This run uses the IHP SG13G2 PDK with a modified .lib file. The gates' delay, capacitance and power values were changed, so the results differ from those of the original IHP SG13G2. The other PDK files (.lef, .gds, wire RC) are unchanged.

[src/rtl/jogo_pkg.sv]
// Shared definitions for the sequence-memory game control unit.
//   estado_t       : FSM state codes (also exported on db_estado)
//   *_PADRAO       : default timing / lives constants
//   largura()      : counter width for a modulo-N counter, never below 1 bit
package jogo_pkg;

  typedef enum logic [4:0] {
    ST_INICIAL        = 5'd0,
    ST_INICIALIZA     = 5'd1,
    ST_INICIO_RODADA  = 5'd2,
    ST_MOSTRA         = 5'd3,
    ST_ESPERA_MOSTRA  = 5'd4,
    ST_APAGA_MOSTRA   = 5'd5,
    ST_MOSTRA_PROXIMO = 5'd6,
    ST_INICIO_JOGADA  = 5'd7,
    ST_ESPERA_JOGADA  = 5'd8,
    ST_REGISTRA       = 5'd9,
    ST_COMPARA        = 5'd10,
    ST_PROXIMA_JOGADA = 5'd11,
    ST_ESPERA_ESCRITA = 5'd12,
    ST_ESCREVE        = 5'd13,
    ST_PROXIMA_RODADA = 5'd14,
    ST_PERDE_VIDA     = 5'd15,
    ST_ACERTOU        = 5'd16,
    ST_ERROU          = 5'd17,
    ST_TIMEOUT        = 5'd18
  } estado_t;

  localparam int SHOW_ON_PADRAO  = 1000;
  localparam int SHOW_OFF_PADRAO = 500;
  localparam int TIMEOUT_PADRAO  = 5000;
  localparam int LIVES_PADRAO    = 3;

  function automatic int largura(input int n);
    return (n > 1) ? $clog2(n) : 1;
  endfunction

endpackage

[src/rtl/jogo_memoria_controle_param_timer.sv]
// contador_timer: free-running up counter with synchronous clear.
//   i_clk, i_rst_n : clock, asynchronous active-low reset
//   i_zera         : clear count (wins over i_conta)
//   i_conta        : increment count
//   o_count        : current count
//   o_fim          : count == N-1
module contador_timer
  import jogo_pkg::*;
#(
  parameter int N = 4
) (
  input  logic                  i_clk,
  input  logic                  i_rst_n,
  input  logic                  i_zera,
  input  logic                  i_conta,
  output logic [largura(N)-1:0] o_count,
  output logic                  o_fim
);

  localparam int CW = largura(N);

  logic [CW-1:0] r_count;

  always_ff @(posedge i_clk or negedge i_rst_n) begin
    if (!i_rst_n) begin
      r_count <= '0;
    end else if (i_zera) begin
      r_count <= '0;
    end else if (i_conta) begin
      r_count <= r_count + CW'(1);
    end
  end

  assign o_count = r_count;
  assign o_fim   = (r_count == CW'(N - 1));

endmodule

[src/rtl/jogo_memoria_controle_param.sv]
// jogo_memoria_controle_param: control unit of the Simon-style memory game.
// Shows a growing sequence from RAM, waits for the player to repeat it, and
// optionally lets the player append one item per round (modo=1). A miss
// (wrong press or timeout) costs one life and replays the current round.
//   clock, reset       : rising-edge clock, asynchronous active-low reset
//   iniciar            : start / restart (only honoured in INICIAL and terminal states)
//   jogada_feita       : one-cycle press pulse; jogada_correta : comparator result
//   nivel_jogadas      : selects last round DEPTH/2-1 or DEPTH-1
//   nivel_tempo        : selects answer timeout TIMEOUT or TIMEOUT/2
//   modo               : 0 fixed sequence, 1 player extends sequence
//   endereco, rodada   : RAM address and current round
//   zeraR, registraR   : button register control; escreveM : RAM write strobe
//   ativa_leds, vez_jogador, ganhou, perdeu, pronto, db_timeout : status
//   vidas              : lives remaining; db_estado : state code
module jogo_memoria_controle_param
  import jogo_pkg::*;
#(
  parameter int ADDR_W   = 4,
  parameter int SHOW_ON  = SHOW_ON_PADRAO,
  parameter int SHOW_OFF = SHOW_OFF_PADRAO,
  parameter int TIMEOUT  = TIMEOUT_PADRAO,
  parameter int LIVES    = LIVES_PADRAO
) (
  input  logic                         clock,
  input  logic                         reset,
  input  logic                         iniciar,
  input  logic                         jogada_feita,
  input  logic                         jogada_correta,
  input  logic                         nivel_jogadas,
  input  logic                         nivel_tempo,
  input  logic                         modo,
  output logic [ADDR_W-1:0]            endereco,
  output logic [ADDR_W-1:0]            rodada,
  output logic                         zeraR,
  output logic                         registraR,
  output logic                         escreveM,
  output logic                         ativa_leds,
  output logic                         vez_jogador,
  output logic                         ganhou,
  output logic                         perdeu,
  output logic                         pronto,
  output logic                         db_timeout,
  output logic [$clog2(LIVES+1)-1:0]   vidas,
  output logic [4:0]                   db_estado
);

  localparam int DEPTH  = 2 ** ADDR_W;
  localparam int LW     = $clog2(LIVES + 1);
  localparam int SHOW_N = (SHOW_ON > SHOW_OFF) ? SHOW_ON : SHOW_OFF;
  localparam int SW     = largura(SHOW_N);
  localparam int TW     = largura(TIMEOUT);

  localparam logic [SW-1:0]     SHOW_ON_FIM  = SW'(SHOW_ON - 1);
  localparam logic [SW-1:0]     SHOW_OFF_FIM = SW'(SHOW_OFF - 1);
  localparam logic [TW-1:0]     TMO_MEIO_FIM = TW'(TIMEOUT / 2 - 1);
  localparam logic [ADDR_W-1:0] ULTIMA_CURTA = ADDR_W'(DEPTH / 2 - 1);
  localparam logic [ADDR_W-1:0] ULTIMA_LONGA = ADDR_W'(DEPTH - 1);
  localparam logic [LW-1:0]     VIDAS_INI    = LW'(LIVES);

  estado_t           r_estado;
  estado_t           w_prox;
  logic [ADDR_W-1:0] r_endereco;
  logic [ADDR_W-1:0] r_rodada;
  logic [LW-1:0]     r_vidas;
  logic              r_modo;
  logic              r_por_timeout;

  logic [SW-1:0]     w_show_cnt;
  logic              w_show_fim;
  logic              w_show_zera;
  logic              w_show_conta;
  logic              w_fim_on;
  logic              w_fim_off;

  logic [TW-1:0]     w_tmo_cnt;
  logic              w_tmo_fim;
  logic              w_tmo_zera;
  logic              w_tmo_conta;
  logic              w_tempo_esgotado;

  logic [ADDR_W-1:0] w_ultima;

  // One shared timer serves both the lit and the blank phase; the shared
  // terminal flag is reused when a phase uses the full timer length.
  assign w_fim_on  = (SHOW_ON  == SHOW_N) ? w_show_fim : (w_show_cnt == SHOW_ON_FIM);
  assign w_fim_off = (SHOW_OFF == SHOW_N) ? w_show_fim : (w_show_cnt == SHOW_OFF_FIM);

  // Cleared on entry to MOSTRA and again at the lit->blank boundary.
  assign w_show_zera  = (r_estado == ST_MOSTRA) ||
                        ((r_estado == ST_ESPERA_MOSTRA) && w_fim_on);
  assign w_show_conta = (r_estado == ST_ESPERA_MOSTRA) || (r_estado == ST_APAGA_MOSTRA);

  // COMPARA clears the timer so ESPERA_ESCRITA starts from zero.
  assign w_tmo_zera  = (r_estado == ST_INICIALIZA)     || (r_estado == ST_INICIO_JOGADA) ||
                       (r_estado == ST_PROXIMA_JOGADA) || (r_estado == ST_COMPARA);
  assign w_tmo_conta = (r_estado == ST_ESPERA_JOGADA)  || (r_estado == ST_ESPERA_ESCRITA);

  assign w_tempo_esgotado = nivel_tempo ? (w_tmo_cnt == TMO_MEIO_FIM) : w_tmo_fim;
  assign w_ultima         = nivel_jogadas ? ULTIMA_LONGA : ULTIMA_CURTA;

  contador_timer #(.N(SHOW_N)) u_timer_mostra (
    .i_clk   (clock),
    .i_rst_n (reset),
    .i_zera  (w_show_zera),
    .i_conta (w_show_conta),
    .o_count (w_show_cnt),
    .o_fim   (w_show_fim)
  );

  contador_timer #(.N(TIMEOUT)) u_timer_resposta (
    .i_clk   (clock),
    .i_rst_n (reset),
    .i_zera  (w_tmo_zera),
    .i_conta (w_tmo_conta),
    .o_count (w_tmo_cnt),
    .o_fim   (w_tmo_fim)
  );

  always_ff @(posedge clock or negedge reset) begin
    if (!reset) begin
      r_estado <= ST_INICIAL;
    end else begin
      r_estado <= w_prox;
    end
  end

  always_comb begin
    w_prox      = r_estado;
    zeraR       = 1'b0;
    registraR   = 1'b0;
    escreveM    = 1'b0;
    ativa_leds  = 1'b0;
    vez_jogador = 1'b0;
    ganhou      = 1'b0;
    perdeu      = 1'b0;
    pronto      = 1'b0;
    db_timeout  = 1'b0;
    case (r_estado)
      ST_INICIAL: begin
        zeraR = 1'b1;
        if (iniciar) w_prox = ST_INICIALIZA;
      end
      ST_INICIALIZA: begin
        zeraR  = 1'b1;
        w_prox = ST_INICIO_RODADA;
      end
      ST_INICIO_RODADA:  w_prox = ST_MOSTRA;
      ST_MOSTRA:         w_prox = ST_ESPERA_MOSTRA;
      ST_ESPERA_MOSTRA: begin
        ativa_leds = 1'b1;
        if (w_fim_on) begin
          w_prox = (r_endereco == r_rodada) ? ST_INICIO_JOGADA : ST_APAGA_MOSTRA;
        end
      end
      ST_APAGA_MOSTRA: begin
        if (w_fim_off) w_prox = ST_MOSTRA_PROXIMO;
      end
      ST_MOSTRA_PROXIMO: w_prox = ST_MOSTRA;
      ST_INICIO_JOGADA:  w_prox = ST_ESPERA_JOGADA;
      ST_ESPERA_JOGADA: begin
        vez_jogador = 1'b1;
        // Timeout wins over a press arriving in the same cycle.
        if (w_tempo_esgotado)  w_prox = ST_PERDE_VIDA;
        else if (jogada_feita) w_prox = ST_REGISTRA;
      end
      ST_REGISTRA: begin
        registraR = 1'b1;
        w_prox    = ST_COMPARA;
      end
      ST_COMPARA: begin
        if (!jogada_correta)              w_prox = ST_PERDE_VIDA;
        else if (r_endereco < r_rodada)   w_prox = ST_PROXIMA_JOGADA;
        else if (r_rodada == w_ultima)    w_prox = ST_ACERTOU;
        else if (r_modo)                  w_prox = ST_ESPERA_ESCRITA;
        else                              w_prox = ST_PROXIMA_RODADA;
      end
      ST_PROXIMA_JOGADA: w_prox = ST_ESPERA_JOGADA;
      ST_ESPERA_ESCRITA: begin
        vez_jogador = 1'b1;
        if (w_tempo_esgotado)  w_prox = ST_PERDE_VIDA;
        else if (jogada_feita) w_prox = ST_ESCREVE;
      end
      ST_ESCREVE: begin
        registraR = 1'b1;
        escreveM  = 1'b1;
        w_prox    = ST_PROXIMA_RODADA;
      end
      ST_PROXIMA_RODADA: w_prox = ST_INICIO_RODADA;
      ST_PERDE_VIDA: begin
        // The decrement lands on this same edge, so one life left means game over.
        if (r_vidas <= LW'(1)) w_prox = r_por_timeout ? ST_TIMEOUT : ST_ERROU;
        else                   w_prox = ST_INICIO_RODADA;
      end
      ST_ACERTOU: begin
        ganhou = 1'b1;
        pronto = 1'b1;
        if (iniciar) w_prox = ST_INICIALIZA;
      end
      ST_ERROU: begin
        perdeu = 1'b1;
        pronto = 1'b1;
        if (iniciar) w_prox = ST_INICIALIZA;
      end
      ST_TIMEOUT: begin
        perdeu     = 1'b1;
        pronto     = 1'b1;
        db_timeout = 1'b1;
        if (iniciar) w_prox = ST_INICIALIZA;
      end
      default: w_prox = ST_INICIAL;
    endcase
  end

  // Address, round, lives and miss-cause registers, updated by the action of
  // the state being left.
  always_ff @(posedge clock or negedge reset) begin
    if (!reset) begin
      r_endereco    <= '0;
      r_rodada      <= '0;
      r_vidas       <= VIDAS_INI;
      r_modo        <= 1'b0;
      r_por_timeout <= 1'b0;
    end else begin
      case (r_estado)
        ST_INICIALIZA: begin
          r_rodada      <= '0;
          r_vidas       <= VIDAS_INI;
          r_modo        <= modo;
          r_por_timeout <= 1'b0;
        end
        ST_INICIO_RODADA, ST_INICIO_JOGADA: r_endereco <= '0;
        ST_MOSTRA_PROXIMO, ST_PROXIMA_JOGADA: r_endereco <= r_endereco + ADDR_W'(1);
        ST_ESPERA_JOGADA, ST_ESPERA_ESCRITA: begin
          if (w_tempo_esgotado) r_por_timeout <= 1'b1;
        end
        ST_COMPARA: begin
          r_por_timeout <= 1'b0;
          // The appended item goes right after the last one just repeated.
          if (w_prox == ST_ESPERA_ESCRITA) r_endereco <= r_rodada + ADDR_W'(1);
        end
        ST_PROXIMA_RODADA: r_rodada <= r_rodada + ADDR_W'(1);
        ST_PERDE_VIDA: begin
          if (r_vidas != '0) r_vidas <= r_vidas - LW'(1);
        end
        default: ;
      endcase
    end
  end

  assign endereco  = r_endereco;
  assign rodada    = r_rodada;
  assign vidas     = r_vidas;
  assign db_estado = r_estado;

endmodule

[config.mk]
export PLATFORM = ihp-sg13g2
export DESIGN_NAME = jogo_memoria_controle_param
export DESIGN_NICKNAME = d
export VERILOG_FILES = /design/src/rtl/jogo_pkg.sv /design/src/rtl/jogo_memoria_controle_param_timer.sv /design/src/rtl/jogo_memoria_controle_param.sv
export SDC_FILE = /design/constraint.sdc
export NUM_CORES = 1
export LEC_CHECK = 0
export BUFFER_PORTS_ARGS = -buffer_cell sg13g2_buf_2
export CAP_MARGIN = 20
export CORE_MARGIN = 20
export CORE_UTILIZATION = 45
export CTS_CLUSTER_SIZE = 8
export DETAILED_ROUTE_END_ITERATION = 8
export LIB_FILES = /design/modified/sg13g2_stdcell_typ_1p20V_25C.lib
export PLACE_DENSITY = 0.72
export SLEW_MARGIN = 20
export SYNTH_ARGS = -nofsm -noshare
export SYNTH_HDL_FRONTEND = slang
export SYNTH_HIERARCHICAL = 1
export SYNTH_SLANG_ARGS = --single-unit
[constraint.sdc]
create_clock -name clock -period 1.9 [get_ports clock]
set_input_delay 0.38 -clock clock [delete_from_list [all_inputs] [get_ports clock]]
set_output_delay 0.38 -clock clock [all_outputs]
set_load 0.1 [all_outputs]
[ihp-sg13g2_excerpts/config.mk]
# Some lines of ihp-sg13g2/config.mk
# A value set with ?= is a default, which the design's own settings replace.
export DONT_USE_CELLS += \
sg13g2_lgcp_1 \
sg13g2_sighold \
sg13g2_slgcp_1 \
sg13g2_dfrbp_2
export IO_PLACER_V ?= Metal2
export IO_PLACER_H ?= Metal3
export MIN_ROUTING_LAYER    ?= Metal2
export MAX_ROUTING_LAYER    ?= Metal5
[ihp-sg13g2_excerpts/tech.lef]
# Some lines of ihp-sg13g2/lef/sg13g2_tech.lef
LAYER Metal2
  TYPE ROUTING ;
  DIRECTION VERTICAL ;
  PITCH 0.48 ;
  WIDTH 0.20 ;
END Metal2
LAYER Metal3
  TYPE ROUTING ;
  DIRECTION HORIZONTAL ;
  PITCH 0.42 ;
  WIDTH 0.20 ;
END Metal3
LAYER Metal4
  TYPE ROUTING ;
  DIRECTION VERTICAL ;
  PITCH 0.48 ;
  WIDTH 0.20 ;
END Metal4
LAYER Metal5
  TYPE ROUTING ;
  DIRECTION HORIZONTAL ;
  PITCH 0.42 ;
  WIDTH 0.20 ;
END Metal5
# Some lines of ihp-sg13g2/lef/sg13g2_stdcell.lef
SITE CoreSite
  CLASS CORE ;
  SIZE 0.48 BY 3.78 ;
END CoreSite
[ihp-sg13g2_excerpts/setRC.tcl]
# Some lines of ihp-sg13g2/setRC.tcl
# kohm/um and pF/um, for estimates until the routed wires are extracted.
set_layer_rc -layer Metal2 -resistance 2.53519E-03 -capacitance 1.69121E-04
set_layer_rc -layer Metal3 -resistance 1.54329E-03 -capacitance 1.82832E-04
set_layer_rc -layer Metal4 -resistance 6.31424E-04 -capacitance 1.66454E-04
set_layer_rc -layer Metal5 -resistance 6.84051E-04 -capacitance 8.57431E-05
set_wire_rc -signal -resistance 2.07259E-03 -capacitance 1.73072E-04
set_wire_rc -clock -resistance 2.48603E-03 -capacitance 1.44812E-04
[ihp-sg13g2_excerpts/modified/cells.lib]
/* Modified .lib (not the original IHP SG13G2 values) */
/* Excerpt of the modified library that the flow read. Cells: for some kinds of gate, the type with
   the most instances after synthesis of run 1. Some cells of the worst setup path after layout of
   run 1 are included. Some of that path's arcs have their delay table, with only the index points
   near the path's slews and loads. Of an arc's conditions, only those that set its delay on the
   path are kept. Further tables are examples, with their first few index points only. Everything
   else is left out. */
/* /design/modified/sg13g2_stdcell_typ_1p20V_25C.lib (modified) */
library (sg13g2_stdcell_typ_1p20V_25C) {
  delay_model : table_lookup;
  capacitive_load_unit (1,pf);
  leakage_power_unit : "1pW";
  time_unit : "1ns";
  voltage_unit : "1V";
  nom_voltage : 1.2;
  power_lut_template (POWER_7x7ds1) {
    variable_1 : input_transition_time;
    variable_2 : total_output_net_capacitance;
  }
  lu_table_template (TIMING_DELAY_7x7ds1) {
    variable_1 : input_net_transition;
    variable_2 : total_output_net_capacitance;
  }
  power_lut_template (passive_POWER_7x1ds1) {
    variable_1 : input_transition_time;
  }
  cell (sg13g2_a21oi_1) {
    area : 9.072;
    cell_leakage_power : 128.214;
    pin (Y) {
      direction : "output";
      function : "!((A1*A2)+B1)";
    }
    pin (A1) {
      direction : "input";
      capacitance : 0.00244128;
    }
    pin (A2) {
      direction : "input";
      capacitance : 0.00247009;
    }
    pin (B1) {
      direction : "input";
      capacitance : 0.00233141;
    }
  }
  cell (sg13g2_a221oi_1) {
    area : 14.5152;
    pin (Y) {
      direction : "output";
      function : "!((A1*A2)+(B1*B2)+C1)";
      timing () {
        related_pin : "C1";
        timing_sense : negative_unate;
        timing_type : combinational;
        when : "(!A1 * !A2 * B1 * !B2)";
        cell_rise (TIMING_DELAY_7x7ds1) {
          index_1 ("0.0186, 0.0966");
          index_2 ("0.001, 0.0234, 0.039");
          values ( \
            "0.0590103, 0.221048, 0.331446", \
            "0.0865564, 0.252375, 0.363255" \
          );
        }
      }
    }
    pin (A1) {
      direction : "input";
      capacitance : 0.00240291;
    }
    pin (A2) {
      direction : "input";
      capacitance : 0.002432;
    }
    pin (B1) {
      direction : "input";
      capacitance : 0.00236887;
    }
    pin (B2) {
      direction : "input";
      capacitance : 0.00244668;
    }
    pin (C1) {
      direction : "input";
      capacitance : 0.00231328;
    }
  }
  cell (sg13g2_and2_1) {
    area : 9.072;
    cell_leakage_power : 118.345;
    pin (X) {
      direction : "output";
      function : "(A*B)";
      timing () {
        related_pin : "B";
        timing_sense : positive_unate;
        timing_type : combinational;
        cell_fall (TIMING_DELAY_7x7ds1) {
          index_1 ("0.0966, 0.174");
          index_2 ("0.001, 0.0234");
          values ( \
            "0.10905, 0.173619", \
            "0.135365, 0.201444" \
          );
        }
      }
    }
    pin (A) {
      direction : "input";
      capacitance : 0.00200862;
    }
    pin (B) {
      direction : "input";
      capacitance : 0.00200353;
    }
  }
  cell (sg13g2_buf_1) {
    area : 7.2576;
    cell_leakage_power : 104.801;
    pin (X) {
      direction : "output";
      function : "A";
      timing () {
        related_pin : "A";
        timing_sense : positive_unate;
        timing_type : combinational;
        cell_rise (TIMING_DELAY_7x7ds1) {
          index_1 ("0.0186, 0.0966, 0.174");
          index_2 ("0.001, 0.0234, 0.039");
          values ( \
            "0.0482099, 0.111856, 0.154124", \
            "0.0804851, 0.144751, 0.187089", \
            "0.100674, 0.165656, 0.207913" \
          );
        }
      }
    }
    pin (A) {
      direction : "input";
      capacitance : 0.00169754;
    }
  }
  cell (sg13g2_dfrbpq_1) {
    area : 48.9888;
    cell_leakage_power : 515.621;
    pin (Q) {
      direction : "output";
      function : "IQ";
      timing () {
        related_pin : "CLK";
        timing_sense : non_unate;
        timing_type : rising_edge;
        cell_rise (TIMING_DELAY_7x7ds1) {
          index_1 ("0.0186, 0.0966");
          index_2 ("0.001, 0.0234");
          values ( \
            "0.206332, 0.292454", \
            "0.255926, 0.342807" \
          );
        }
      }
    }
    pin (CLK) {
      direction : "input";
      capacitance : 0.00235423;
      internal_power () {
        rise_power (passive_POWER_7x1ds1) {
          index_1 ("0.0186, 0.0966");
          values ( \
            "0.00695948, 0.00671611" \
          );
        }
      }
    }
    pin (D) {
      direction : "input";
      capacitance : 0.00120668;
    }
    pin (RESET_B) {
      direction : "input";
      capacitance : 0.00432366;
    }
    ff (IQ,IQN) {
      clear : "RESET_B'";
      clocked_on : "CLK";
      next_state : "D";
    }
  }
  cell (sg13g2_inv_1) {
    area : 5.4432;
    cell_leakage_power : 71.8236;
    pin (Y) {
      direction : "output";
      function : "!(A)";
    }
    pin (A) {
      direction : "input";
      capacitance : 0.00189252;
    }
  }
  cell (sg13g2_inv_2) {
    area : 7.2576;
    pin (Y) {
      direction : "output";
      function : "!(A)";
      timing () {
        related_pin : "A";
        timing_sense : negative_unate;
        timing_type : combinational;
        cell_fall (TIMING_DELAY_7x7ds1) {
          index_1 ("0.0186, 0.0966, 0.174");
          index_2 ("0.001, 0.0468, 0.078");
          values ( \
            "0.0266463, 0.110367, 0.16348", \
            "0.0526959, 0.180563, 0.238762", \
            "0.0661618, 0.232833, 0.301242" \
          );
        }
      }
    }
    pin (A) {
      direction : "input";
      capacitance : 0.00374542;
    }
  }
  cell (sg13g2_mux2_1) {
    area : 18.144;
    cell_leakage_power : 211.852;
    pin (X) {
      direction : "output";
      function : "(!S*A0)+(S*A1)";
      timing () {
        related_pin : "A0";
        timing_sense : positive_unate;
        timing_type : combinational;
        cell_rise (TIMING_DELAY_7x7ds1) {
          index_1 ("0.0186, 0.0966, 0.174");
          index_2 ("0.001, 0.0234");
          values ( \
            "0.100314, 0.189982", \
            "0.145406, 0.235497", \
            "0.176091, 0.267316" \
          );
        }
      }
      internal_power () {
        related_pin : "S";
        rise_power (POWER_7x7ds1) {
          index_1 ("0.0186, 0.0966");
          index_2 ("0.001, 0.0234, 0.039");
          values ( \
            "0.00626297, 0.00652559, 0.00654456", \
            "0.00619995, 0.00644924, 0.00648954" \
          );
        }
      }
    }
    pin (A0) {
      direction : "input";
      capacitance : 0.00186297;
    }
    pin (A1) {
      direction : "input";
      capacitance : 0.00193269;
    }
    pin (S) {
      direction : "input";
      capacitance : 0.00338371;
    }
  }
  cell (sg13g2_nand2_1) {
    area : 7.2576;
    cell_leakage_power : 60.9342;
    pin (Y) {
      direction : "output";
      function : "!(A*B)";
    }
    pin (A) {
      direction : "input";
      capacitance : 0.00196243;
    }
    pin (B) {
      direction : "input";
      capacitance : 0.00202512;
    }
  }
  cell (sg13g2_nand4_1) {
    area : 10.8864;
    pin (Y) {
      direction : "output";
      function : "!(A*B*C*D)";
      timing () {
        related_pin : "A";
        timing_sense : negative_unate;
        timing_type : combinational;
        cell_fall (TIMING_DELAY_7x7ds1) {
          index_1 ("0.0186, 0.0966");
          index_2 ("0.001, 0.0234");
          values ( \
            "0.0811419, 0.335418", \
            "0.118263, 0.382691" \
          );
        }
      }
    }
    pin (A) {
      direction : "input";
      capacitance : 0.0019523;
    }
    pin (B) {
      direction : "input";
      capacitance : 0.00204703;
    }
    pin (C) {
      direction : "input";
      capacitance : 0.00205977;
    }
    pin (D) {
      direction : "input";
      capacitance : 0.00203955;
    }
  }
  cell (sg13g2_nor2_1) {
    area : 7.2576;
    cell_leakage_power : 45.6079;
    pin (Y) {
      direction : "output";
      function : "!(A+B)";
      internal_power () {
        related_pin : "B";
        rise_power (POWER_7x7ds1) {
          index_1 ("0.0186, 0.0966, 0.174");
          index_2 ("0.001, 0.0234, 0.039");
          values ( \
            "0.00118087, 0.00140174, 0.00140306", \
            "0.00113677, 0.00126783, 0.00128661", \
            "0.00121823, 0.00125614, 0.0012662" \
          );
        }
      }
    }
    pin (A) {
      direction : "input";
      capacitance : 0.00264539;
    }
    pin (B) {
      direction : "input";
      capacitance : 0.00253958;
    }
  }
  cell (sg13g2_nor4_2) {
    area : 21.7728;
    pin (Y) {
      direction : "output";
      function : "!(A+B+C+D)";
      timing () {
        related_pin : "C";
        timing_sense : negative_unate;
        timing_type : combinational;
        cell_rise (TIMING_DELAY_7x7ds1) {
          index_1 ("0.0186, 0.0966, 0.174");
          index_2 ("0.001, 0.0468");
          values ( \
            "0.121681, 0.487453", \
            "0.153169, 0.522197", \
            "0.174336, 0.5545" \
          );
        }
      }
    }
    pin (A) {
      direction : "input";
      capacitance : 0.00501023;
    }
    pin (B) {
      direction : "input";
      capacitance : 0.00497393;
    }
    pin (C) {
      direction : "input";
      capacitance : 0.00493469;
    }
    pin (D) {
      direction : "input";
      capacitance : 0.00481455;
    }
  }
  cell (sg13g2_o21ai_1) {
    area : 9.072;
    cell_leakage_power : 100.046;
    pin (Y) {
      direction : "output";
      function : "!((A1+A2)*B1)";
      timing () {
        related_pin : "A1";
        timing_sense : negative_unate;
        timing_type : combinational;
        cell_rise (TIMING_DELAY_7x7ds1) {
          index_1 ("0.0186, 0.0966, 0.174");
          index_2 ("0.001, 0.0234");
          values ( \
            "0.0668415, 0.223627", \
            "0.0953483, 0.256032", \
            "0.113884, 0.283765" \
          );
        }
      }
    }
    pin (A1) {
      direction : "input";
      capacitance : 0.00313554;
    }
    pin (A2) {
      direction : "input";
      capacitance : 0.00310676;
    }
    pin (B1) {
      direction : "input";
      capacitance : 0.00298496;
    }
  }
  cell (sg13g2_or2_1) {
    area : 9.072;
    cell_leakage_power : 81.5754;
    pin (X) {
      direction : "output";
      function : "(A+B)";
      timing () {
        related_pin : "A";
        timing_sense : positive_unate;
        timing_type : combinational;
        cell_rise (TIMING_DELAY_7x7ds1) {
          index_1 ("0.0186, 0.0966, 0.174");
          index_2 ("0.001, 0.0234, 0.039");
          values ( \
            "0.0535484, 0.116224, 0.157485", \
            "0.0888539, 0.152027, 0.193338", \
            "0.111622, 0.175621, 0.216894" \
          );
        }
      }
    }
    pin (A) {
      direction : "input";
      capacitance : 0.0017775;
    }
    pin (B) {
      direction : "input";
      capacitance : 0.00165393;
    }
  }
  cell (sg13g2_xor2_1) {
    area : 14.5152;
    cell_leakage_power : 116.435;
    pin (X) {
      direction : "output";
      function : "(A^B)";
      timing () {
        related_pin : "A";
        timing_sense : non_unate;
        timing_type : combinational;
        cell_rise (TIMING_DELAY_7x7ds1) {
          index_1 ("0.0186, 0.0966, 0.174");
          index_2 ("0.001, 0.0234");
          values ( \
            "0.0681224, 0.221174", \
            "0.101314, 0.25957", \
            "0.121626, 0.291891" \
          );
        }
      }
    }
    pin (A) {
      direction : "input";
      capacitance : 0.0053431;
    }
    pin (B) {
      direction : "input";
      capacitance : 0.00477612;
    }
  }
}
The following results are with the modified .lib, not the original.
# Use of the excerpt's cells after synthesis of run 1

Cells by type:

| cell type        | number | area (um2) |
|---|---|---|
| nor2_1           | 41     | 297.6 |
| dfrbpq_1         | 40     | 1959.6 |
| nand2_1          | 23     | 166.9 |
| inv_1            | 21     | 114.3 |
| a21oi_1          | 18     | 163.3 |
| o21ai_1          | 16     | 145.2 |
| mux2_1           | 12     | 217.7 |
| or2_1            | 10     | 90.7 |
| a221oi_1         | 8      | 116.1 |
| xor2_1           | 8      | 116.1 |
| nand4_1          | 8      | 87.1 |
| buf_1            | 8      | 58.1 |
| and2_1           | 6      | 54.4 |
| nor4_2           | 3      | 65.3 |
| inv_2            | 1      | 7.3 |
| other types (21) | 125    | 1349.6 |
| all cells        | 348    | 5009.3 |

# Slew, load and delay along the final worst setup path of run 1

Extracted parasitics: loads include the wires, and delays are computed at the effective capacitance, not at the whole load.

Kind: flip-flop to flip-flop
Clock arrival at the launching flip-flop: 0.2038 ns

Arcs:

| cell type | arc      | transitions  | wire delay to the input (ns) | input slew (ns) | load capacitance (pF) | cell delay (ns) |
|---|---|---|---|---|---|---|
| dfrbpq_1  | CLK -> Q | rise -> rise | 0.0000                       | 0.0358          | 0.0047                | 0.2315 |
| nand3_1   | C -> Y   | rise -> fall | 0.0000                       | 0.0401          | 0.0100                | 0.1692 |
| nor4_2    | C -> Y   | fall -> rise | 0.0001                       | 0.1482          | 0.0036                | 0.1885 |
| and4_1    | B -> X   | rise -> rise | 0.0000                       | 0.1390          | 0.0075                | 0.2175 |
| inv_2     | A -> Y   | rise -> fall | 0.0001                       | 0.0619          | 0.0098                | 0.0618 |
| nor4_2    | C -> Y   | fall -> rise | 0.0002                       | 0.0423          | 0.0036                | 0.1521 |
| buf_1     | A -> X   | rise -> rise | 0.0000                       | 0.1682          | 0.0069                | 0.1163 |
| nand4_1   | A -> Y   | rise -> fall | 0.0001                       | 0.0407          | 0.0032                | 0.1170 |
| and2_1    | B -> X   | fall -> fall | 0.0000                       | 0.1104          | 0.0042                | 0.1230 |
| and4_2    | B -> X   | fall -> fall | 0.0000                       | 0.0298          | 0.0218                | 0.1311 |
| and4_1    | B -> X   | fall -> fall | 0.0003                       | 0.0568          | 0.0034                | 0.1048 |
| a221oi_1  | C1 -> Y  | fall -> rise | 0.0000                       | 0.0290          | 0.0049                | 0.0912 |

Data arrival time: 1.9088 ns
Required time: 1.9141 ns
Slack: 0.0053 ns

The following results are with the modified .lib, not the original.
==> impl.org, run 1 <==
** Run status
- The flow ran to the end, and the final reports show no timing, DRC or antenna violations.

** Power and ir drop
- The completed layout was analyzed and its total power is around 1.1 mW.
- Of the total power, the share spent switching nets is 0.1753.
- Cell internal power was estimated by the tool at slightly below 0.9 mW.
- The share of total power dissipated in the clock network is 0.331.
- Dividing total power by cell area gives a power density of between 150 and 200 mW/mm^2.
- Sequential Power Share :: 0.649
- The worst-case IR drop observed on VDD is ~2.3 mV.
- The share of total power dissipated in combinational logic is 0.020.
- Total net switching power :: 0.1904 mW
- Summed over all cells, the static leakage comes to ~320 nW.

** Floorplanning
- Initial cell density of the core :: 0.4669
- Total Die Area :: between 0.02 and 0.025 sq mm
- Area inside the core boundary :: between 0.01 and 0.015 sq mm
- Across the placement rows, the number of tap cells is 0.
- The die is 145.5 um wide.
- Die H :: 145.5 um
- FP Rows :: 27
- Number of placed I/O pins :: 32

** Clocking
- TritonCTS created 9 clock buffers.
- Sink Count :: 40
- # hold bufs at CTS :: 0
- Level count of the clock H-tree :: 3
- Source-to-sink clock delay at the later pin of the worst-skew pair :: between 0.2 and 0.25 ns
- Clock tree from TritonCTS :: built
- Clock root cell :: buf_4
- The clock passes through at most 2 buffers.
- Clock edge transition at the registers on the reported setup and hold paths :: approximately 0.050 ns

** Setup path
- The critical path is of the register to register type.
- The worst setup path is launched from a register.
- The worst setup path is captured at a register.
- Along the worst path, the maximum fanout reaches 6.
- The number of cells on the worst reg-to-reg path is 11.
- Among cell families on the critical path, the largest total delay comes from simple AND/OR/NAND/NOR gates.
- R2R setup slack :: around 0.0053 ns
- Crit-path slowest cell :: dfrbpq_1
- Beginning of the critical path :: u_timer_mostra/o_count[7]$_DFFE_PN0P_
- For the worst setup path, the data required time is approximately 1.9 ns.
- Worst-path cell chain :: nand3_1 -> nor4_2 -> and4_1 -> inv_2 -> nor4_2 -> buf_1 -> nand4_1 -> and2_1 -> and4_2 -> and4_1 -> a221oi_1
- Following the worst setup path forward leads to its endpoint at endereco[3]$_DFFE_PN0P_.
- Data on the critical path arrives at its endpoint at between 1.5 and 2 ns.
- The worst register-to-register path begins at u_timer_mostra/o_count[7]$_DFFE_PN0P_.
- The critical path crosses 11 cells after its start point.
- Number of buffers and inverters on the critical path :: 2
- The worst register-to-register path ends at endereco[3]$_DFFE_PN0P_.
- On the worst path, the slowest cell contributes a delay of 0.23 ns.

** Place
- Half-perimeter wire length after placement :: around 8300 um
- I/O Buffers :: 31
- The congestion estimate from routability-driven global placement came to between 0.4 and 0.5.
- Prior to clock tree synthesis, the placed netlist has a worst setup slack of -0.04784 ns.

** Drt
- After detailed routing, the Metal3 layer carries 4454 um of wire.
- DR WL/cell :: around 24 um
- Mean number of vias per cell :: between 6 and 7
- The first detailed-routing pass ran for 5 iterations.
- Final wirelength :: between 10,000 and 15,000 um
- In the final routing, the length of wire on Metal2 measures around 5500 um.
- Detailed routing placed a total of just over 600 um of wire on Metal4.
- The detail route stage leaves a number of antenna-violating nets equal to 0.
- Routed via count :: around 2,800
- For this run, design rule violations remaining after detail routing come to 0.
- Initial detailed-routing violation count :: approximately 230

** Yosys
- Total of flip-flops plus latches after synthesis :: 40
- Gate Count Post-Synth :: about 350
- A synthesized cell averages ~14 sq um.
- Cell area after synthesis :: 0.005010 sq mm
- Yosys warnings :: 5
- Number of distinct library cells after synthesis :: 36
- When the netlist entered floorplanning its net count stood at ~360.
- Share of the yosys chip area belonging to registers :: 0.3912

** STA
- Actual slew at the worst max-slew pin :: ~0.37 ns
- Clock skew on the completed layout was measured at about 0.009 ns.
- Setup slack closes at between 0.005 and 0.006 ns.
- Headroom to the max-slew limit came out at 0.8509.
- Time the worst path needs with I/O delays and setup :: between 1.5 and 2 ns
- Top achievable clock speed :: 527.8 MHz
- Setup repair after global routing missed its margin :: true
- Final TNS setup :: 0 ns
- Number of max-fanout violations in the final report :: 0
- Max Transition Viols Final :: 0
- Hold violation total from the final report :: 0
- Setup violations remaining at the end of the flow were counted as 0.
- Final worst-path cycle share :: 0.9972

** Layout
- Fraction of final layout cells with drive strength greater than 1 :: 0.1667
- At the end of the flow the core is filled with cells to 0.5419.
- Footprint of the multi-input gates :: 0.002823 sq mm
- Storage cell area :: 0.001969 sq mm
- Growth of design area from synthesis to finish :: 16.04%
- Count of antenna diodes in the layout :: 0
- Fill cells in the final layout number approximately 620.
- After the last flow step, the layout net total stands at ~440.

** Hold path
- Worst hold path type :: register to register

** GRT
- The first global-routing pass estimated 16,880 um of wire.
- The via count of the first global-routing pass came to between 2,000 and 3,000.
- Global-route congestion overflow total :: 0
- Across every metal layer, demand over resource in global routing totals 0.06883.
- Entering global routing, the biggest net connects 9 pins.
- Number of antenna violations at the first check in global routing :: 0

** Job
- Maxcap violations :: 0
[worst min path at each step]
stage	end	startpoint	slack, ns	depth (start not counted)
detailed placement	r_por_timeout$_DFFE_PN0P_	r_por_timeout$_DFFE_PN0P_	0.39	2
global route	r_modo$_DFFE_PN0P_	modo	0.39	2
floorplan	r_por_timeout$_DFFE_PN0P_	r_por_timeout$_DFFE_PN0P_	0.36	2
global placement	r_por_timeout$_DFFE_PN0P_	r_por_timeout$_DFFE_PN0P_	0.38	2
CTS	r_por_timeout$_DFFE_PN0P_	r_por_timeout$_DFFE_PN0P_	0.41	2
finish	r_por_timeout$_DFFE_PN0P_	r_por_timeout$_DFFE_PN0P_	0.40	2
[through the flow]
step / hold slack (ns) / instance area (sq um) / cells
after detailed placement: 0.3872 / 5570 / 419
final: 0.3983 / 5813 / 438
after global routing: 0.3941 / 5813 / 438
after floorplan: 0.3582 / 5059 / 348
after CTS: 0.4063 / 5770 / 436
after global placement: 0.3813 / 5570 / 419
[metal layers]
metal | part of all wire | global-route usage
Metal2 | 0.52 | 0.1825
Metal3 | 0.42 | 0.1015
Metal4 | 0.057 | 0.001738
Metal5 | 0.0013 | 0
[Yosys cell counts]
cell | n | area, sq um
or3_2 | 3 | 43.55
xnor2_1 | 6 | 87.09
nand2_2 | 1 | 10.89
nand3_1 | 18 | 163.3
nor4_1 | 12 | 130.6
or2_2 | 1 | 10.89
nor2b_1 | 21 | 190.5
nor3_1 | 12 | 108.9
mux2_1 | 12 | 217.7
nand2_1 | 23 | 166.9
nand2b_2 | 1 | 14.52
a22oi_1 | 8 | 86.79
buf_2 | 3 | 27.22
and4_1 | 5 | 72.58
xor2_1 | 8 | 116.1
and2_1 | 6 | 54.43
nand4_1 | 8 | 87.09
nor2_1 | 41 | 297.6
buf_8 | 1 | 23.59
o21ai_1 | 16 | 145.2
nand3b_1 | 2 | 25.40
a221oi_1 | 8 | 116.1
buf_4 | 4 | 58.06
a21o_1 | 5 | 63.50
dfrbpq_1 | 40 | 1960
inv_1 | 21 | 114.3
nor3_2 | 1 | 16.33
nor2b_2 | 2 | 25.40
and3_1 | 3 | 38.10
inv_2 | 1 | 7.258
or2_1 | 10 | 90.72
a21oi_1 | 18 | 163.3
buf_1 | 8 | 58.06
nand2b_1 | 15 | 136.1
and4_2 | 1 | 16.33
nor4_2 | 3 | 65.32
[logic make-up after synthesis]
| kind of cell | after synthesis | synth area share |
|---|---|---|
| AO/OA/AOI/OAI | 55 | 0.1148 |
| XOR/XNOR | 14 | 0.04057 |
| buffers and inverters | 38 | 0.05759 |
| flip-flops | 40 | 0.3912 |
| multiplexers | 12 | 0.04347 |
| AND/OR/NAND/NOR | 189 | 0.3524 |
[worst register-to-register path, stage by stage (launching register included)]
cell	delay, ns
dfrbpq_1	0.23
nand3_1	0.17
nor4_2	0.19
and4_1	0.22
inv_2	0.06
nor4_2	0.15
buf_1	0.12
nand4_1	0.12
and2_1	0.12
and4_2	0.13
and4_1	0.11
a221oi_1	0.09
[layout make-up]
class / instances / area share
sequential: 40 / 0.3386
inverter: 22 / 0.02154
multi-input combinational: 270 / 0.4856
clock buffer: 15 / 0.02996
timing repair buffer: 91 / 0.1242
[power by group through the flow]
stage                     Clock, mW  Combinational [mW]  Sequential, mW
after floorplan                   0             0.00258           0.713
after global routing          0.400              0.0237           0.704
final                         0.360              0.0212           0.705
after global placement            0              0.0206           0.713
after detailed placement          0              0.0212           0.713
after CTS                     0.370              0.0214           0.705
[sequential cells by signal, indices dropped and copies added, names as in the netlist]
| signal | flops |
|---|---|
| u_timer_resposta/o_count | 13 |
| u_timer_mostra/o_count | 10 |
| db_estado | 5 |
| endereco | 4 |
| rodada | 4 |
| vidas | 2 |
| r_modo | 1 |
| r_por_timeout | 1 |
[repair_timing]
item,CTS,global route
pin swaps,3,6
gates resized for setup,1,5
cloned,0,0
setup buffers,2,2
endpoints found under the setup margin,4,8
[placed cells by master, fill, tap and decap left out, types with 5 or more instances in the layout]
master    count
nor3_1       10
dfrbpq_2      5
buf_4         9
or2_1        10
buf_1        63
a21oi_1      18
mux2_1       12
inv_1        19
xor2_1        8
nor2b_1      20
nor2_1       38
nand4_1       8
a21o_1        5
nor4_2        6
nand2_1      23
and2_1        6
nand3_1      18
xnor2_1       6
dfrbpq_1     35
buf_2        34
and4_1        5
nor4_1        9
a221oi_1      8
o21ai_1      16
nand2b_1     15
a22oi_1       8
No activity file was read; power rests on OpenSTA's default activity.
==> run 2: changes to the inputs <==
CORE_UTILIZATION = 35   (was 45)
PLACE_DENSITY = 0.59   (was 0.72)
SLEW_MARGIN = 5   (was 20)
The following results are with the modified .lib, not the original.
==> run 2 against run 1 <==
Sequential share of layout area down 0.18 points. Combinational power barely moved. Cell count up 0.68%. Setup slack better by 0.022 ns. Largest cell class unchanged. Highest routed layer unchanged.
==> impl.org, run 2 (synthesis gave the netlist of run 1 again) <==
** Setup path
- The number of buffer and inverter instances along the worst setup path was 1 (-1).
- The maximum net fanout on the critical path was 6 (unchanged).
- STA classifies the critical path startpoint as a register.
- CP Capture Type :: register
- In this run the worst setup path terminates at endereco[0]$_DFFE_PN0P_.
- The endpoint identified for the worst register-to-register timing path is endereco[0]$_DFFE_PN0P_.
- Crit-path slowest cell :: dfrbpq_1
- The kind of cell with the highest combined delay along the critical path is simple AND/OR/NAND/NOR gates.
- The worst path required time was 1.93 ns (+0.02 ns).
- The path length in cells of the critical path was 10 (-1).
- Walking the worst path, the cells encountered are nand3_1 -> nor4_2 -> and4_1 -> inv_2 -> nor4_2 -> nand4_1 -> and2_1 -> and4_2 -> nand4_1 -> nand4_1.
- The critical path starts at u_timer_mostra/o_count[7]$_DFFE_PN0P_.
- Category of the critical setup timing path :: register to register
- The arrival time at the worst endpoint came to 1.90 ns (about the same).
- Launching point of the worst reg2reg path :: u_timer_mostra/o_count[7]$_DFFE_PN0P_
- Number of cells on the worst reg-to-reg path :: 10 (-1)
- R2R setup slack :: 0.03 ns (+0.02 ns)
- The delay of the slowest cell on the worst path was 0.23 ns (about the same).
- The cell that appears most often on the critical path is nand4_1.

** Layout
- Number of filler instances in the final layout :: 852 (+38%)
- Number of standard cells in the layout, taps in and fillers out :: 441 (+0.68%)
- Number of nets at the end of the flow :: 444 (+0.45%)
- Count of antenna diodes in the layout :: 0 (unchanged)
- In the layout the commonest cells are buf_1 (66), nor2_1 (39), dfrbpq_1 (35).
- Growth of design area from synthesis to finish :: 16.66%
- The flip-flop count of the largest register after layout was 13 (unchanged).
- Fraction of final layout cells with drive strength greater than 1 :: 0.1701 (+0.003401)
- The library cell used most frequently in the layout, excluding fill and tap cells, is buf_1.

** Floorplanning
- Total Die Area :: 0.02548 sq mm (+20%)
- Initial cell density of the core :: 0.3711 (-0.09584)
- The I/O pin count was 32 (unchanged).
- The well tap count was 0 (unchanged).
- Die W :: 159.6 um (+9.7%)
- The y dimension of the die is 159.6 um (+9.7%).
- Area inside the core boundary :: 0.01350 sq mm (+26%)
- The placement row count was 30 (+11%).

** Clocking
- Sink Count :: 40 (unchanged)
- The clock transition at the register clock pins on the worst setup and hold paths after CTS came to 0.04 ns (about the same).
- The clock latency reported for the late side of the worst-skew pair was 0.22 ns (about the same).
- The worst-case clock buffer depth is 2 (unchanged).
- The number of CTS-inserted buffers is 9 (unchanged).
- TritonCTS built the clock tree.
- The root buffer cell chosen for the clock tree is buf_4.
- Level count of the clock H-tree :: 3 (unchanged)
- The number of hold buffers added after CTS came to 0 (unchanged).

** Power and ir drop
- Power after layout :: 1.102 mW (+1.5%)
- Static power due to leakage :: 477.7 nW (+51%)
- Power density cells :: 188.6 mW/mm^2 (+0.98%)
- Max rail drop VDD :: 3.365 mV (+47%)

** STA
- The achievable clock frequency came to 534.1 MHz (+1.2%).
- The count of final max-slew check failures came to 0 (unchanged).
- Final setup vio count :: 0 (unchanged)
- Final worst-path cycle share :: 0.9854 (-0.01179)
- The remaining max-slew budget at the tightest pin came to 0.8502 (about the same).
- The hold violation count in the final report is 0 (unchanged).
- Number of max-fanout violations in the final report :: 0 (unchanged)
- Post-Route Skew :: 0.008697 ns (-0.0003113 ns)
- Actual slew at the worst max-slew pin :: 0.3756 ns (+0.001846 ns)
- Setup repair after global routing missed its margin :: true
- Time the worst path needs with I/O delays and setup :: 1.872 ns (-0.02240 ns)
- Worst hold slack :: 0.4019 ns (+0.003544 ns)
- Final TNS setup :: 0 ns (unchanged)
- Smallest setup slack after layout :: 0.02766 ns (+0.02240 ns)

** Drt
- Final wirelength :: 10,630 um (unchanged)
- The via total after detailed routing is 2,792 (+0.36%).
- Initial detailed-routing violation count :: 208 (-7.6%)
- Drc violations :: 0 (unchanged)
- The residual antenna-violating net count after detailed routing was 0 (unchanged).
- The routed length per instance is 24.10 um (-0.68%).
- Drt first pass iters :: 4 (-1)
- The routed via count divided by cell count came to 6.331 (-0.32%).

** Run status
- The flow ran to the end, and the final reports show no timing, DRC or antenna violations.

** GRT
- GRT Overall Usage :: 0.05797 (-0.01086)
- The first-pass GRT wire length was 17,260 um (+2.2%).
- The total congestion overflow is 0 (unchanged).
- Pin count of the biggest net entering global routing :: 9 (unchanged)
- Vias in the first global route :: 2,802 (+2.4%)
- The initial antenna violation count came to 0 (unchanged).

** Job
- The number of maximum-capacitance violations came to 0 (unchanged).

** Hold path
- Cell depth of the worst min-delay path :: 2 (unchanged)
- Worst hold path type :: register to register

** Place
- The number of buffers added on ports was 31 (unchanged).
- The placed wire-length estimate after detailed placement was 8408 um (+0.93%).
- The placer's final routability congestion estimate is 0.5177 (+6.3%).
- Placed cell count :: 420 (+0.24%)
- The setup slack after placement came to -0.2035 ns (-0.1557 ns).
[run 2: changes by cell type in the layout (fill, tap and decap cells not counted)]
cell      before  now
nand2b_2       1    2
nor2_1        38   39
nand2b_1      15   14
nor2b_2        3    4
buf_1         63   66
nor2_2         3    2
nand2_2        1    2
nor2b_1       20   19
nand2_1       23   22
[run 2: worst reg2reg max path: cells and delay by family, from the launching register on]
kind	cells	stage delay, ns
buffers and inverters	1	0.05
AND/OR/NAND/NOR	9	1.41
flip-flops	1	0.23
[run 2: report_power, final]
group | internal, mW | switching, mW
registers | 0.705 | 0
clock network | 0.189 | 0.187
logic | 0.00677 | 0.0141
[run 2: metal layers]
| metal | GRT usage | wire, um | up-vias |
|---|---|---|---|
| Metal1 | - | - | 1425 |
| Metal4 | 0 | 288 | 2 |
| Metal5 | 0 | 4 | - |
| Metal3 | 0.09583 | 4982 | 72 |
| Metal2 | 0.1410 | 5353 | 1293 |
[run 2: what timing repair did]
action,CTS,global route
setup endpoints to repair,5,10
gates resized for setup,3,6
pin swaps,6,6
gates cloned,0,0
setup buffers,2,3
[run 2: area by class of cell]
type,instances,area (sq um),share of cell area
inverter,22,125.2,0.02142
sequential,40,1969,0.3369
timing repair buffer,93,736.6,0.1260
clock buffer,16,181.4,0.03105
multi-input combinational,270,2832,0.4846
[run 2: worst min path at each step]
stage,startpoint,end,slack (ns)
after floorplan,r_por_timeout$_DFFE_PN0P_,r_por_timeout$_DFFE_PN0P_,0.36
after global placement,vidas[0]$_DFFE_PN1P_,vidas[1]$_DFFE_PN1P_,0.38
after detailed placement,r_por_timeout$_DFFE_PN0P_,r_por_timeout$_DFFE_PN0P_,0.39
after CTS,modo,r_modo$_DFFE_PN0P_,0.40
after global routing,modo,r_modo$_DFFE_PN0P_,0.38
final,vidas[0]$_DFFE_PN1P_,vidas[1]$_DFFE_PN1P_,0.40
[run 2: stage by stage]
stage,instance area (sq um),util
global route,5844,0.4329
finish,5844,0.4329
global placement,5576,0.4130
detailed placement,5576,0.4130
CTS,5804,0.4300
floorplan,5059,-
